File: src/rtl/alu_muldiv_if.sv
// Handshake and operand bundle between the execute stage and the multiply/divide unit.
//   start/flush/funct3/aluIn1/aluIn2 : request side, driven by the pipeline (master)
//   busy/done/result                 : status and result, driven by the unit (slave)
interface alu_muldiv_if #(
  parameter int unsigned XLEN = 32
);
  logic            start;
  logic            flush;
  logic [2:0]      funct3;
  logic [XLEN-1:0] aluIn1;
  logic [XLEN-1:0] aluIn2;
  logic            busy;
  logic            done;
  logic [XLEN-1:0] result;

  modport master (
    output start, flush, funct3, aluIn1, aluIn2,
    input  busy, done, result
  );

  modport slave (
    input  start, flush, funct3, aluIn1, aluIn2,
    output busy, done, result
  );
endinterface

File: src/rtl/alu_muldiv.sv
// Iterative RV32M multiply/divide unit.
//   clk  : clock, rising edge
//   rstN : asynchronous active-low reset
//   bus  : alu_muldiv_if.slave (start, flush, funct3, aluIn1, aluIn2 in;
//          busy, done, result out)
// Magnitudes are processed unsigned over XLEN iterations (shift-add multiply, restoring divide),
// then a single sign-fix cycle produces the registered result.
module alu_muldiv #(
  parameter int unsigned XLEN = 32
) (
  input logic         clk,
  input logic         rstN,
  alu_muldiv_if.slave bus
);

  localparam int unsigned CntW = $clog2(XLEN);

  localparam logic [2:0] F3Mul    = 3'b000;
  localparam logic [2:0] F3Mulh   = 3'b001;
  localparam logic [2:0] F3Mulhsu = 3'b010;
  localparam logic [2:0] F3Div    = 3'b100;
  localparam logic [2:0] F3Rem    = 3'b110;

  typedef enum logic [1:0] {StIdle, StCalc, StFix, StDone} state_e;

  state_e            state_q, state_d;
  logic [CntW-1:0]   cnt_q, cnt_d;
  // Multiply: {partial product high, multiplier shifting out}.
  // Divide:   {remainder, dividend shifting out / quotient shifting in}.
  logic [2*XLEN-1:0] acc_q, acc_d;
  logic [XLEN-1:0]   opb_q, opb_d;   // multiplicand or divisor magnitude
  logic [2:0]        op_q, op_d;
  logic              neg_q, neg_d;   // final result must be negated
  logic [XLEN-1:0]   result_q, result_d;

  // Request decode
  logic            in_is_div, signed_a, signed_b, neg_a, neg_b;
  logic [XLEN-1:0] mag_a, mag_b, special_result;
  logic            div_zero, div_ovf, special, in_neg, cnt_last;

  always_comb begin
    in_is_div = bus.funct3[2];
    signed_a  = (bus.funct3 == F3Mulh) || (bus.funct3 == F3Mulhsu) ||
                (bus.funct3 == F3Div)  || (bus.funct3 == F3Rem);
    signed_b  = (bus.funct3 == F3Mulh) || (bus.funct3 == F3Div) || (bus.funct3 == F3Rem);
    neg_a     = signed_a & bus.aluIn1[XLEN-1];
    neg_b     = signed_b & bus.aluIn2[XLEN-1];
    mag_a     = neg_a ? -bus.aluIn1 : bus.aluIn1;
    mag_b     = neg_b ? -bus.aluIn2 : bus.aluIn2;
    div_zero  = (bus.aluIn2 == '0);
    div_ovf   = signed_b && (bus.aluIn1 == {1'b1, {(XLEN-1){1'b0}}}) && (bus.aluIn2 == '1);
    special   = in_is_div & (div_zero | div_ovf);
    if (div_zero) special_result = bus.funct3[1] ? bus.aluIn1 : '1;
    else          special_result = bus.funct3[1] ? '0 : bus.aluIn1;
    // Remainder follows the dividend's sign; everything else follows the sign product.
    in_neg    = (in_is_div && bus.funct3[1]) ? neg_a : (neg_a ^ neg_b);
    cnt_last  = (cnt_q == CntW'(XLEN - 1));
  end

  // Iteration datapath
  logic [XLEN:0]     mul_sum;
  logic [2*XLEN-1:0] mul_step, div_step;
  logic [XLEN:0]     div_shift;
  logic [XLEN-1:0]   div_diff;
  logic              div_borrow;

  always_comb begin
    mul_sum    = {1'b0, acc_q[2*XLEN-1:XLEN]} + (acc_q[0] ? {1'b0, opb_q} : '0);
    mul_step   = {mul_sum, acc_q[XLEN-1:1]};
    div_shift  = {acc_q[2*XLEN-1:XLEN], acc_q[XLEN-1]};
    div_borrow = (div_shift < {1'b0, opb_q});
    div_diff   = div_shift[XLEN-1:0] - opb_q;
    div_step   = div_borrow ? {div_shift[XLEN-1:0], acc_q[XLEN-2:0], 1'b0}
                            : {div_diff,            acc_q[XLEN-2:0], 1'b1};
  end

  // Sign correction
  logic [2*XLEN-1:0] mul_fix;
  logic [XLEN-1:0]   div_raw, div_fix, fix_result;

  always_comb begin
    mul_fix = neg_q ? -acc_q : acc_q;
    div_raw = op_q[1] ? acc_q[2*XLEN-1:XLEN] : acc_q[XLEN-1:0];
    div_fix = neg_q ? -div_raw : div_raw;
    if (op_q[2])              fix_result = div_fix;
    else if (op_q == F3Mul)   fix_result = mul_fix[XLEN-1:0];
    else                      fix_result = mul_fix[2*XLEN-1:XLEN];
  end

  // FSM: state register
  always_ff @(posedge clk or negedge rstN) begin
    if (!rstN) state_q <= StIdle;
    else       state_q <= state_d;
  end

  // FSM: next state
  always_comb begin
    state_d = state_q;
    unique case (state_q)
      StIdle: if (bus.start) state_d = special ? StDone : StCalc;
      StCalc: if (cnt_last)  state_d = StFix;
      StFix:                 state_d = StDone;
      StDone:                state_d = StIdle;
    endcase
    if (bus.flush) state_d = StIdle;
  end

  // FSM: outputs
  always_comb begin
    bus.busy   = (state_q != StIdle);
    bus.done   = (state_q == StDone);
    bus.result = result_q;
  end

  // Datapath next state; a flush freezes everything, including the result.
  always_comb begin
    cnt_d    = cnt_q;
    acc_d    = acc_q;
    opb_d    = opb_q;
    op_d     = op_q;
    neg_d    = neg_q;
    result_d = result_q;
    if (!bus.flush) begin
      unique case (state_q)
        StIdle: begin
          if (bus.start) begin
            op_d  = bus.funct3;
            neg_d = in_neg;
            cnt_d = '0;
            opb_d = in_is_div ? mag_b : mag_a;
            acc_d = {{XLEN{1'b0}}, (in_is_div ? mag_a : mag_b)};
            if (special) result_d = special_result;
          end
        end
        StCalc: begin
          cnt_d = cnt_q + 1'b1;
          acc_d = op_q[2] ? div_step : mul_step;
        end
        StFix:  result_d = fix_result;
        StDone: ;
      endcase
    end
  end

  always_ff @(posedge clk or negedge rstN) begin
    if (!rstN) begin
      cnt_q    <= '0;
      acc_q    <= '0;
      opb_q    <= '0;
      op_q     <= '0;
      neg_q    <= 1'b0;
      result_q <= '0;
    end else begin
      cnt_q    <= cnt_d;
      acc_q    <= acc_d;
      opb_q    <= opb_d;
      op_q     <= op_d;
      neg_q    <= neg_d;
      result_q <= result_d;
    end
  end

endmodule
File: src/flat_wrapper.sv
// flat-port wrapper written by rule: the top's interface ports become plain ports
module alu_muldiv_flat 
#(
  parameter int unsigned XLEN = 32
)
  (clk, rstN, bus_start, bus_flush, bus_funct3, bus_aluIn1, bus_aluIn2, bus_busy, bus_done, bus_result);
  alu_muldiv_if #(.XLEN(XLEN)) bus_i ();
  input logic clk;
  input logic rstN;
  input wire logic [$bits(bus_i.start)-1:0] bus_start;
  input wire logic [$bits(bus_i.flush)-1:0] bus_flush;
  input wire logic [$bits(bus_i.funct3)-1:0] bus_funct3;
  input wire logic [$bits(bus_i.aluIn1)-1:0] bus_aluIn1;
  input wire logic [$bits(bus_i.aluIn2)-1:0] bus_aluIn2;
  output wire logic [$bits(bus_i.busy)-1:0] bus_busy;
  output wire logic [$bits(bus_i.done)-1:0] bus_done;
  output wire logic [$bits(bus_i.result)-1:0] bus_result;
  assign bus_i.start = bus_start;
  assign bus_i.flush = bus_flush;
  assign bus_i.funct3 = bus_funct3;
  assign bus_i.aluIn1 = bus_aluIn1;
  assign bus_i.aluIn2 = bus_aluIn2;
  assign bus_busy = bus_i.busy;
  assign bus_done = bus_i.done;
  assign bus_result = bus_i.result;
  alu_muldiv #(.XLEN(XLEN)) u_core (.clk(clk), .rstN(rstN), .bus(bus_i));
endmodule
File: config.mk
export PLATFORM = asap7
export DESIGN_NAME = alu_muldiv_flat
export DESIGN_NICKNAME = d
export VERILOG_FILES = /design/src/rtl/alu_muldiv_if.sv /design/src/rtl/alu_muldiv.sv /design/src/flat_wrapper.sv
export SDC_FILE = /design/constraint.sdc
export NUM_CORES = 1
export LEC_CHECK = 0
export ABC_AREA = 1
export CAP_MARGIN = 40
export CORE_MARGIN = 1
export CORE_UTILIZATION = 54
export CORNER = TC
export CTS_BUF_LIST = BUFx8_ASAP7_75t_R
export CTS_CLUSTER_SIZE = 40
export DETAILED_ROUTE_END_ITERATION = 8
export DONT_BUFFER_PORTS = 1
export PLACE_DENSITY = 0.72
export REMOVE_ABC_BUFFERS = 1
export SETUP_SLACK_MARGIN = 2.0
export SLEW_MARGIN = 20
export SYNTH_ARGS = -nofsm -noshare
export SYNTH_HDL_FRONTEND = slang
export SYNTH_SLANG_ARGS = --single-unit
export TNS_END_PERCENT = 5
File: constraint.sdc
# times in ps, capacitances in fF
create_clock -name clk -period 800 [get_ports clk]
set_input_delay 40 -clock clk [delete_from_list [all_inputs] [get_ports clk]]
set_output_delay 40 -clock clk [all_outputs]
set_load 2 [all_outputs]
==> results of run 1 <==
where the power goes:
part | internal [W] | leakage, nW | switching (W)
Combinational | 0.000982 | 214 | 0.00154
Sequential | 0.000324 | 23.4 | 0.000205
Clock | 0.0000902 | 6.25 | 0.000102
Total | 0.00140 | 244 | 0.00185
state kept, by name, summed over array words and instances (netlist names):
name / count
u_core.acc_q: 64
u_core.bus.result: 32
u_core.opb_q: 32
u_core.cnt_q: 5
u_core.op_q: 3
u_core.state_q: 2
u_core.neg_q: 1
critical path: stages, from the launching register on:
cell and delay [ps]:
DFFASRHQNx1_ASAP7_75t_R 92, BUFx3_ASAP7_75t_R 60, INVx4_ASAP7_75t_R 47, AO21x1_ASAP7_75t_R 49, NAND2x1_ASAP7_75t_R 33, INVx1_ASAP7_75t_R 16
NAND2x1_ASAP7_75t_R 19, NOR2x1_ASAP7_75t_R 22, INVx1_ASAP7_75t_R 15, NOR2x1_ASAP7_75t_R 11, INVx1_ASAP7_75t_R 14, AOI21x1_ASAP7_75t_R 19
OR3x1_ASAP7_75t_R 36, AOI21x1_ASAP7_75t_R 18, NOR2x1_ASAP7_75t_R 19, OAI21x1_ASAP7_75t_R 14
routing by layer:
layer	vias to the layer above	share of wire	wire length, um	global-route usage
M2	15038	0.31	2990	0.350
M1	9835	-	-	-
M5	5	0.040	379	0.0459
M6	4	0.00021	2	0.000177
M4	264	0.15	1460	0.0539
M7	-	0.0015	14	0.00198
M3	2501	0.49	4690	0.328
worst max path at each step:
| stage | start | end | slack [ps] | cells past startpoint |
|---|---|---|---|---|
| after detailed placement | u_core.op_q[1]$_DFFE_PN0P_ | u_core.bus.result[22]$_DFFE_PN0P_ | 274 | 12 |
| final | u_core.acc_q[0]$_DFFE_PN0P_ | u_core.acc_q[54]$_DFFE_PN0P_ | 249 | 15 |
| after CTS | u_core.op_q[1]$_DFFE_PN0P_ | u_core.bus.result[22]$_DFFE_PN0P_ | 273 | 12 |
| after floorplan | u_core.op_q[2]$_DFFE_PN0P_ | u_core.acc_q[39]$_DFFE_PN0P_ | -324 | 5 |
| after global routing | u_core.acc_q[0]$_DFFE_PN0P_ | u_core.acc_q[54]$_DFFE_PN0P_ | 242 | 15 |
| after global placement | u_core.acc_q[33]$_DFFE_PN0P_ | u_core.acc_q[34]$_DFFE_PN0P_ | 270 | 10 |
stage by stage:
stage                     setup WS [ps]  total power [W]
after floorplan                    -324          0.00271
after global placement              270          0.00296
after detailed placement            274          0.00299
after CTS                           273          0.00319
after global routing                242          0.00334
final                               249          0.00325
cell families after synthesis:
family | Yosys count | synth area share
AO/OA/AOI/OAI | 1002 | 0.334
XOR/XNOR | 134 | 0.0663
adder cells (fa/ha/maj) | 31 | 0.0129
buffers and inverters | 588 | 0.101
flip-flops | 139 | 0.162
other | 1 | 0.000134
AND/OR/NAND/NOR | 1124 | 0.324
Yosys cell counts, types with 7 or more instances:
master                   number
INVx1_ASAP7_75t_R           402
NAND2x1_ASAP7_75t_R         344
NOR2x1_ASAP7_75t_R          322
AO21x1_ASAP7_75t_R          286
OAI21x1_ASAP7_75t_R         283
AOI21x1_ASAP7_75t_R         257
AND2x2_ASAP7_75t_R          169
DFFASRHQNx1_ASAP7_75t_R     139
BUFx2_ASAP7_75t_R           126
OA21x2_ASAP7_75t_R          112
AND3x1_ASAP7_75t_R           89
XOR2x2_ASAP7_75t_R           85
OR3x1_ASAP7_75t_R            59
NAND3x1_ASAP7_75t_R          47
XNOR2x2_ASAP7_75t_R          41
AND4x1_ASAP7_75t_R           30
MAJx2_ASAP7_75t_R            29
BUFx3_ASAP7_75t_R            25
AO221x1_ASAP7_75t_R          23
NOR3x1_ASAP7_75t_R           20
AOI22x1_ASAP7_75t_R          19
OR2x2_ASAP7_75t_R            16
BUFx6f_ASAP7_75t_R           15
OAI22x1_ASAP7_75t_R          13
INVx2_ASAP7_75t_R             8
NOR2x2_ASAP7_75t_R            7
XNOR2x1_ASAP7_75t_R           7
area by class of cell:
cell class | count | share of cell area
well taps | 180 | 0.0157
tie cells | 139 | 0.0182
repair buffers | 67 | 0.0209
inverters | 414 | 0.0552
clock buffers | 19 | 0.00993
multi-input cells | 2291 | 0.718
flip-flops and latches | 139 | 0.157
clock inverters | 13 | 0.00471
==> results list, run 1 <==
* Predominant post-synthesis flop cell: DFFASRHQNx1_ASAP7_75t_R
- The worst register-to-register path has a depth of 15.
- Leading cell type in the layout, fill and taps excluded: INVx1_ASAP7_75t_R
* Transition time at the pin with the least slew margin: 231 ps
- For this run, the total global-route usage over all layers was measured as 0.160.
* 1st-pass router iterations: 4
- Flops & latches, synth: 139
- The tree built by TritonCTS fans out to 139 sinks.
- Library cell occupying the most area in the post-synthesis netlist: DFFASRHQNx1_ASAP7_75t_R
- Leftover overflow at the end of global routing: 0
- Type of the worst setup path: flip-flop to flip-flop
- STA classifies the critical path endpoint as a flip-flop.
- CTS placed an instance of BUFx8_ASAP7_75t_R at the clock tree root.
- The analysis attributes to cell leakage a power of 244 nW.
- In this run the critical register-to-register path is launched from u_core.acc_q[0]$_DFFE_PN0P_.
- Horizontal die dimension: 26.6 um
- Gate count after technology mapping: 3,019
- Number of DRC markers in iteration 0: 531
- Share of final-layout standard cells stronger than drive strength 1: 0.192
* Min Hold Slack: 3.28 ps
* Cts hold-fix bufs: 37
- TritonCTS clock tree: done
- For this design the ratio of total power to cell area is 9710 nW/um^2.
* Final estimated routing congestion in global placement: 0.687
* Share of the clock period used by the worst path: 0.689
- Total count of max-transition violations in the final report: 0
- Clock buffer depth: 2
- Worst Path Max Fanout: 46
* I/O pin count: 105
- Area used by sequential logic in the layout: 52.7 um^2
* CTS H-Tree Depth: 4
- VDD sags by at most 3.28 mV.
* Top library cells by usage in the layout, fill and taps aside: INVx1_ASAP7_75t_R (397), NAND2x1_ASAP7_75t_R (344), NOR2x1_ASAP7_75t_R (322), AO21x1_ASAP7_75t_R (286), OAI21x1_ASAP7_75t_R (283)
- After legalization and detailed placement, the total HPWL measured 7460 um.
- In this run the worst hold path is classified as input port to flip-flop.
* Vias per cell: 8.48
- Wire length reported by the detailed router: 9540 um
* Cell Count Post-Placement: 3,183
- Placeable core region: 596 um^2
- For hold timing, the worst endpoint is u_core.acc_q[30]$_DFFE_PN0P_.
- Summing all multi-input logic gate instances after layout gives 240 um^2.
- Final Setup Violations: 0
* Inserted Diodes: 0
* Clock transition at the registers of the reported paths: 22 ps
* Row Count: 90
- Area growth, synth to finish: 2.71%
* Yosys warns: 1
- Setup repair after global routing left no endpoint under its margin.
* Yosys top cell area share: 0.162
* Post-detailed-route wirelength per cell: 2.92 um
- The first global-routing pass estimated 13,900 um of wire.
- Per-instance average area after synthesis: 0.108 um^2
- Maximum number of pins on one net before global-route repair: 140
* Async set-or-reset flop fraction in the synthesized netlist: 1.00
- Area contributors post-synth: DFFASRHQNx1_ASAP7_75t_R (16%), OAI21x1_ASAP7_75t_R (10%), NAND2x1_ASAP7_75t_R (9.2%)
- Hold Path Stages: 4
- In this run the post-CTS setup repair buffer count came out at 0.
- Number of endpoints with negative hold slack in the final report: 0
- Final Skew: 9.18 ps
- The endpoint identified for the worst register-to-register timing path is u_core.acc_q[54]$_DFFE_PN0P_.
- The count of nets left with antenna violations once routing finished came out at 0.
- At the worst endpoint, the required time is 848 ps.
- Clock network latency to the later pin of the worst-skew pair: 75 ps
- The synthesized netlist occupies a cell area of 326 um^2.
* Fin area: 335 um^2
* Height of the chip: 26.6 um
- Fill cells in the final layout number 3,183.
- In this run the most critical hold path is launched from bus_aluIn2[30].
- Number of maximum-capacitance constraint violations: 0
- For this configuration, the core starts out at a cell density of 0.547.
- Sequential area share after synthesis: 0.162
* Placement-stage cell area: 325 um^2
* Period minus WS final: 551 ps
* Final non-filler cell total: 3,262
- Maximum frequency from static timing analysis: 1.82 GHz
* Headroom to the max-slew limit: 0.279
- Inserted Clock Buffers: 17
* Status: complete, no violations
* Final-stage net count: 3,142
- Number of buffers added on ports: 0
* Vias in the first global route: 24,138
- The die covers 705 um^2.
* Number of vias in the routed layout: 27,647
- Setup slack on the worst reg-to-reg path comes out at 249 ps.
* Number of library cell types mapped by synthesis: 47
- For the final routed database, the setup TNS stands at 0 ps.
- The worst setup path is launched from a flip-flop.
- At the worst endpoint, the arrival time is 599 ps.
* DRC violations left: 0
- Final core area utilization: 0.562
Note: power is estimated with default switching activity, not from simulation.
==> inputs of run 2 (changes only) <==
Settings changed: ABC_AREA 1 to 0.
Clock period 800 ps to 520 ps, I/O delays scaled along.
==> run 2 against run 1 <==
Worst setup slack lost 230 ps; critical path type unchanged; total power fell by 23%; synthesized cell count is 19% lower; critical endpoint is now u_core.acc_q[62]$_DFFE_PN0P_; largest power group unchanged; wire length down 14%; maximum frequency is 11% higher; global-route usage is 0.82 points lower; utilization is 0.95 points higher.
==> results list, run 2 <==
* Top library cells by usage in the layout, fill and taps aside: XNOR2x2_ASAP7_75t_R (246), AO21x1_ASAP7_75t_R (244), INVx1_ASAP7_75t_R (174), AND2x2_ASAP7_75t_R (171)
- The pin count of the biggest net entering global routing was 135 (-3.6%).
- Category of the worst setup path capture point: flip-flop
* Number of DRC markers in iteration 0: 656 (+24%)
* Height of the chip: 25.2 um (-5.2%)
- Type of the worst setup path: flip-flop to flip-flop
* Final core area utilization: 0.571 (+0.00955)
* Floorplan die area: 634 um^2 (-10%)
* Placeable core region: 530 um^2 (-11%)
* Hold WC Path Type: input port to flip-flop
- The number of placement rows is 85 (-5.6%).
- In the post-synthesis netlist, the cell with the most instances is XNOR2x2_ASAP7_75t_R.
- Min Hold Slack: 3.98 ps (+0.707 ps)
- Yosys attributes the largest share of cell area to DFFASRHQNx1_ASAP7_75t_R (18%), XNOR2x2_ASAP7_75t_R (14%), AO21x1_ASAP7_75t_R (7.4%).
* Final non-filler cell total: 2,711 (-17%)
* Yosys top cell area share: 0.182 (+0.0199)
* I/O pin count: 105 (unchanged)
- Vias in the first global route: 21,104 (-13%)
- Number of buffers added on ports: 0 (unchanged)
- Cell Count Post-Placement: 2,651 (-17%)
- Simple logic cell fraction of the synthesized area: 0.260 (-0.0641)
* Per-instance average area after synthesis: 0.118 um^2 (+9.7%)
* Period minus WS final: 498 ps (-52.6 ps)
- Number of flip-flops under the largest register name: 64 (unchanged)
* Final Setup Violations: 0 (unchanged)
- Post-detailed-placement half-perimeter wirelength: 6310 um (-15%)
- The setup clock skew after layout was 5.19 ps (-3.98 ps).
* Pwr dens: 8260 nW/um^2 (-15%)
- The wire length of the first global-routing pass is 12,100 um (-13%).
- Total global routing track utilization: 0.152 (-0.00817)
* Number of sinks driven by the clock tree: 139 (unchanged)
- Number of maximum-capacitance constraint violations: 0 (unchanged)
* Vias per cell: 9.02 (+6.4%)
* Dominant combinational cell family by area after synthesis: compound AO/OA/AOI/OAI gates
* Async set-or-reset flop fraction in the synthesized netlist: 1.00 (unchanged)
- Worst vdd ir: 3.09 mV (-5.8%)
- The timing-limited maximum frequency was 2.01 GHz (+11%).
- Startpoint Class: flip-flop
* Sequential area share after synthesis: 0.182 (+0.0199)
* Horizontal die dimension: 25.2 um (-5.2%)
* Total count of max-transition violations in the final report: 0 (unchanged)
- Most flop-heavy register: u_core.acc_q
- CTS H-Tree Depth: 4 (unchanged)
- The synthesized design spends more area on one cell type than any other, namely DFFASRHQNx1_ASAP7_75t_R.
* Leading cell type in the layout, fill and taps excluded: XNOR2x2_ASAP7_75t_R
* TritonCTS clock tree: done
- Mapped cell area: 290 um^2 (-11%)
- Share of final-layout standard cells stronger than drive strength 1: 0.431 (+0.238)
- Flops & latches, synth: 139 (unchanged)
- The number of endpoints with negative hold slack in the final report was 0 (unchanged).
* Area share of fa/ha/maj cells after synthesis: 0.0308 (+0.0179)
- Final estimated routing congestion in global placement: 0.618 (-10%)
* Number of library cell types mapped by synthesis: 48 (+2.1%)
- The total detailed-routing wirelength is 8200 um (-14%).
- Minimum setup slack in the final design: 21.8 ps (-227 ps)
* Gate count after technology mapping: 2,452 (-19%)
- Setup repair after global routing left no endpoint under its margin.
- The maximum number of buffers from clock root to sink was 2 (unchanged).
* Predominant post-synthesis flop cell: DFFASRHQNx1_ASAP7_75t_R
- The total number of yosys warnings came to 1 (unchanged).
- The remaining global-route overflow came to 0 (unchanged).
- The fraction of the mapped netlist area in compound gates was 0.292 (-0.0418).
- The tree is rooted in a BUFx8_ASAP7_75t_R.
- Transition time at the pin with the least slew margin: 255 ps (+24.3 ps)
- Worst Path Max Fanout: 81 (+76%)
* 1st-pass router iterations: 4 (unchanged)
- The clock latency on the worst-skew pair is 68 ps (-7 ps).
- DRC violations left: 0 (unchanged)
- The initial core utilization was 0.547 (about the same).
* Share of the clock period used by the worst path: 0.958 (+0.270)
- The tightest slew margin relative to the limit was 0.203 (-0.0758).
- Leakage dissipation: 249 nW (+2.1%)
- Status: complete, no violations
- Worst slack, placed: 25.0 ps (-249 ps)
- The total CTS buffers was 17 (unchanged).
- Worst endpoint data arrival time: 546 ps (-53 ps)
* Clock transition at the registers of the reported paths: 17 ps (-5 ps)
- The count of antenna diodes in the layout came to 0 (unchanged).
* Area growth, synth to finish: 4.42%
* Final-stage net count: 2,601 (-17%)
- The post-detailed-route count of antenna-violating nets was 0 (unchanged).
- Critical path data required time: 568 ps (-280 ps)
* Most frequent cells after synthesis: XNOR2x2_ASAP7_75t_R (246), AO21x1_ASAP7_75t_R (245), BUFx2_ASAP7_75t_R (205)
- XOR/XNOR Fraction of Synth Area: 0.155 (+0.0890)
- The count of vias placed by the detailed router is 24,445 (-12%).
- Post-detailed-route wirelength per cell: 3.03 um (+3.5%)
## run 2: cell count changes after synthesis, sizes merged, moves of 37 or more
| cell | previous run | this run |
|---|---|---|
| OR3 | 60 | 115 |
| INV | 414 | 175 |
| NAND3 | 50 | 4 |
| AOI21 | 257 | 52 |
| OA211 | 1 | 136 |
| OAI21 | 283 | 32 |
| BUF | 174 | 211 |
| OR2 | 16 | 80 |
| NOR2 | 329 | 77 |
| NAND2 | 350 | 135 |
| XNOR2 | 48 | 247 |
| AO21 | 287 | 246 |
| XOR2 | 86 | 34 |
## run 2: layout make-up
class / count / area [um^2]
sequential: 139 / 52.7
clock inverter: 11 / 0.831
inverter: 175 / 7.68
tap: 170 / 4.96
timing repair buffer: 130 / 12.8
multi-input combinational: 1926 / 214
clock buffer: 21 / 3.67
fill: 2835 / 227
tie: 139 / 6.08
## run 2: path summary, 6_finish.rpt
path / start / to / slack, ps / cells after the start
max reg2reg: u_core.acc_q[0]$_DFFE_PN0P_ / u_core.acc_q[62]$_DFFE_PN0P_ / 22 / 12
min in group asynchronous: rstN / u_core.acc_q[5]$_DFFE_PN0P_ / 5 / 4
max: u_core.acc_q[0]$_DFFE_PN0P_ / u_core.acc_q[62]$_DFFE_PN0P_ / 22 / 12
min reg2reg: u_core.bus.result[24]$_DFFE_PN0P_ / u_core.bus.result[24]$_DFFE_PN0P_ / 58 / 1
min: bus_funct3[2] / u_core.opb_q[30]$_DFFE_PN0P_ / 4 / 2
max in group asynchronous: rstN / u_core.acc_q[61]$_DFFE_PN0P_ / 426 / 5
## run 2: repair_timing
| item | CTS | global route |
|---|---|---|
| setup buffers | 0 | 0 |
| hold buffers | 25 | 1 |
| setup endpoints to repair | 0 | 1 |
| hold endpoints to repair | 163 | 12 |
## run 2: cells by family (layout without fill, tap and decap cells)
group,after synthesis,count (layout)
fa+ha+maj,67,67
other cells,1,139
xor+xnor,281,281
buf+inv,386,337
flops,139,139
simple gates,826,826
compound gates,752,752
## run 2: metrics by stage
step | area, um^2 | TNS, ps | power, W
2_1_floorplan | 281 | -25968 | 0.00195
3_3_place_gp | 296 | 0 | 0.00217
3_5_place_dp | 296 | 0 | 0.00218
4_1_cts | 302 | 0 | 0.00247
5_1_grt | 303 | 0 | 0.00257
6_report | 303 | 0 | 0.00250
## run 2: worst max-delay path: stages, from the launching register on
cell,delay (ps)
DFFASRHQNx1_ASAP7_75t_R,61
BUFx3_ASAP7_75t_R,30
BUFx24_ASAP7_75t_R,33
BUFx4f_ASAP7_75t_R,60
OR5x1_ASAP7_75t_R,53
AND3x1_ASAP7_75t_R,26
OR2x2_ASAP7_75t_R,28
OR2x2_ASAP7_75t_R,23
OA21x2_ASAP7_75t_R,28
OA211x2_ASAP7_75t_R,34
XOR2x2_ASAP7_75t_R,27
AO21x1_ASAP7_75t_R,23
AOI22x1_ASAP7_75t_R,15
## run 2: report_power, final
part	leakage, nW	internal (W)	switching (W)	total, W
Combinational	219	0.000906	0.000839	0.00175
Clock	5.91	0.000144	0.000134	0.000278
Sequential	23.9	0.000359	0.000119	0.000478
Total	249	0.00141	0.00109	0.00250
## run 2: per-layer routing
layer  global-route usage  wire [um]  vias up
M1                      -          -     8699
M2                  0.348       2750    13457
M3                  0.310       4000     2099
M4                 0.0453       1200      188
M5                 0.0354        251        2
M6                      0          3        0
M7                      0          0        -
==> inputs of run 3 (changes only) <==
Settings changed: ABC_AREA 0 to 1.
==> run 3 against run 2 <==
Clock skew is 2.4 ps higher; register-to-register slack gained 35 ps; global-route usage up 1.0 points; first-iteration DRC count shrank 10%; wire length grew 17%; count of clock-buffer cells in the layout fell by 4; utilization rose by 0.44 points; highest routed layer is now M7; combinational power grew 130%; clock power increased by 3%; sequential power increased by 55%.
==> results list, run 3 (synthesis gave the netlist of run 1 again) <==
- The maximum number of buffers from clock root to sink was 2 (unchanged).
- Post-detailed-route wirelength per cell: 2.86 um (-5.6%)
- Total count of max-transition violations in the final report: 0 (unchanged)
- Clock network latency to the later pin of the worst-skew pair: 73 ps (+5 ps)
- The actual slew at the worst max-slew pin came to 240 ps (-14.7 ps).
- The reported leakage power came to 254 nW (+1.8%).
- The via density per instance came to 8.26 (-8.4%).
- The power per cell area was 14,800 nW/um^2 (+79%).
- The number of post-CTS setup repair buffers is 0 (unchanged).
* Maximum frequency from static timing analysis: 2.16 GHz (+7.5%)
- The initial core utilization was 0.547 (about the same).
- The worst supply voltage drop on vdd is 5.49 mV (+78%).
- CTS H-Tree Depth: 4 (unchanged)
- The total half-perimeter wirelength after legalization and detailed placement came to 7600 um (+20%).
- The number of endpoints with negative hold slack in the final report is 0 (unchanged).
- The overall die width is 26.6 um (+5.5%).
* Floorplan die area: 705 um^2 (+11%)
- The via count of the first global-routing pass came to 24,710 (+17%).
- Inserted Diodes: 0 (unchanged)
* Share of the clock period used by the worst path: 0.892 (-0.0666)
* Global-route wire length before repair: 14,100 um (+16%)
* Clock transition at the registers of the reported paths: 19 ps (about the same)
- Leaving out fill and tap cells, the most frequent cell in the layout is INVx1_ASAP7_75t_R.
* Critical path data required time: 570 ps (+2 ps)
- Number of fill cells: 3,199 (+13%)
- Number of DRC markers in iteration 0: 589 (-10%)
* Leftover overflow at the end of global routing: 0 (unchanged)
- Cell at the root of the clock tree: BUFx8_ASAP7_75t_R
* Fin area: 343 um^2 (+13%)
- Number of flip-flops under the largest register name: 64 (unchanged)
- The time the worst path needs with I/O delays and setup is 464 ps (-34.6 ps).
* Top library cells by usage in the layout, fill and taps aside: INVx1_ASAP7_75t_R (397), NAND2x1_ASAP7_75t_R (344), NOR2x1_ASAP7_75t_R (322), AO21x1_ASAP7_75t_R (286), OAI21x1_ASAP7_75t_R (283)
* Final estimated routing congestion in global placement: 0.689 (+11%)
- Type of the worst setup path: flip-flop to flip-flop
* Maximum number of pins on one net before global-route repair: 120 (-11%)
* Most flop-heavy register: u_core.acc_q
- Flop-to-flop setup slack: 56 ps (+35 ps)
- The total power draw came to 0.00506 W (+100%).
- The post-layout net count came to 3,243 (+25%).
- The worst setup path is launched from a flip-flop.
* Worst endpoint data arrival time: 514 ps (-32 ps)
* Final Setup Violations: 0 (unchanged)
- The count of buffers from port buffering came to 0 (unchanged).
* I/O pin count: 105 (unchanged)
- The final routed DRC violation total came to 0 (unchanged).
- TritonCTS built the clock tree.
- Setup repair after global routing missed its margin: no
- The count of vias placed by the detailed router came to 27,762 (+14%).
* Min Hold Slack: 3.88 ps (-0.102 ps)
* Headroom to the max-slew limit: 0.249 (+0.0458)
- The setup clock skew after layout is 7.63 ps (+2.43 ps).
- Area growth, synth to finish: 5.25%
- The overall die height was 26.6 um (+5.5%).
* Number of sinks driven by the clock tree: 139 (unchanged)
- Total global routing track utilization: 0.162 (+0.0101)
- The number of placement rows is 90 (+5.9%).
* Inserted Clock Buffers: 17 (unchanged)
- The worst hold path belongs to the class input port to flip-flop.
- Count of nets left with antenna violations after detail routing: 0 (unchanged)
- Number of maximum-capacitance constraint violations: 0 (unchanged)
* Worst Path Max Fanout: 14 (-83%)
- Final core area utilization: 0.576 (+0.00435)
* Placement-stage cell area: 330 um^2 (+11%)
* Cts hold-fix bufs: 93 (+270%)
- The total detailed-routing wirelength came to 9610 um (+17%).
- Status: complete, no violations
* Share of final-layout standard cells stronger than drive strength 1: 0.218 (-0.213)
- Category of the worst setup path capture point: flip-flop
- The total core area was 596 um^2 (+12%).
* 1st-pass router iterations: 7 (+3)
==> run 3: changes by cell type in the layout (fill, tap and decap cells not counted), sizes merged, moves of 135 or more <==
cell and delta:
AOI21 +205, INV +239, NAND2 +215, NOR2 +252
OA211 -135, OAI21 +251, XNOR2 -199
==> run 3: cell type report <==
type | instances | area, um^2 | share of cell area
clock buffers | 17 | 2.97 | 0.00867
clock inverters | 15 | 2.45 | 0.00714
inverters | 414 | 18.5 | 0.0539
multi-input cells | 2291 | 240 | 0.701
flip-flops and latches | 139 | 52.7 | 0.154
well taps | 180 | 5.25 | 0.0153
tie cells | 139 | 6.08 | 0.0177
repair buffers | 168 | 14.8 | 0.0430
==> run 3: metal layers <==
metal  routed length (um)  share of wire  global-route usage  vias to the layer above
M7                     24         0.0025             0.00341                        -
M6                      4        0.00042           0.0000884                        8
M5                    437          0.045              0.0534                       17
M4                   1370           0.14              0.0507                      252
M3                   4710           0.49               0.332                     2350
M2                   3070           0.32               0.350                    15100
M1                      -              -                   -                    10035
==> run 3: final timing paths <==
kind | from | to | cells after the start
max | u_core.opb_q[2]$_DFFE_PN0P_ | u_core.acc_q[56]$_DFFE_PN0P_ | 12
max reg2reg | u_core.opb_q[2]$_DFFE_PN0P_ | u_core.acc_q[56]$_DFFE_PN0P_ | 12
min | bus_aluIn1[11] | u_core.bus.result[11]$_DFFE_PN0P_ | 4
max in group asynchronous | rstN | u_core.acc_q[61]$_DFFE_PN0P_ | 7
min in group asynchronous | rstN | u_core.cnt_q[1]$_DFFE_PN0P_ | 5
min reg2reg | u_core.cnt_q[0]$_DFFE_PN0P_ | u_core.cnt_q[0]$_DFFE_PN0P_ | 1
==> run 3: per-stage QoR <==
stage / setup TNS [ps] / setup slack, ps / instances
3_3_place_gp: 0 / 68.2 / 3233
2_1_floorplan: -45791 / -604 / 2983
4_1_cts: 0 / 63.9 / 3359
5_1_grt: 0 / 48.4 / 3363
6_report: 0 / 56.4 / 3363
3_5_place_dp: 0 / 67.3 / 3234
==> run 3: where the power goes <==
part	total, W	internal, W	switching, W
clock network	0.000286	0.000129	0.000157
logic	0.00403	0.00157	0.00247
registers	0.000742	0.000499	0.000243
total	0.00506	0.00220	0.00287
==> run 3: critical path, stage by stage (launching register included) <==
cell and delay, ps:
DFFASRHQNx1_ASAP7_75t_R 87, INVx1_ASAP7_75t_R 39, NOR2x1_ASAP7_75t_R 35, AOI21x1_ASAP7_75t_R 34, OAI21x1_ASAP7_75t_R 25, AOI21x1_ASAP7_75t_R 23, OAI21x1_ASAP7_75t_R 19, AOI21x1_ASAP7_75t_R 40
BUFx3_ASAP7_75t_R 47, NOR3x1_ASAP7_75t_R 31, NOR2x1_ASAP7_75t_R 19, NOR2x1_ASAP7_75t_R 14, OAI21x1_ASAP7_75t_R 12
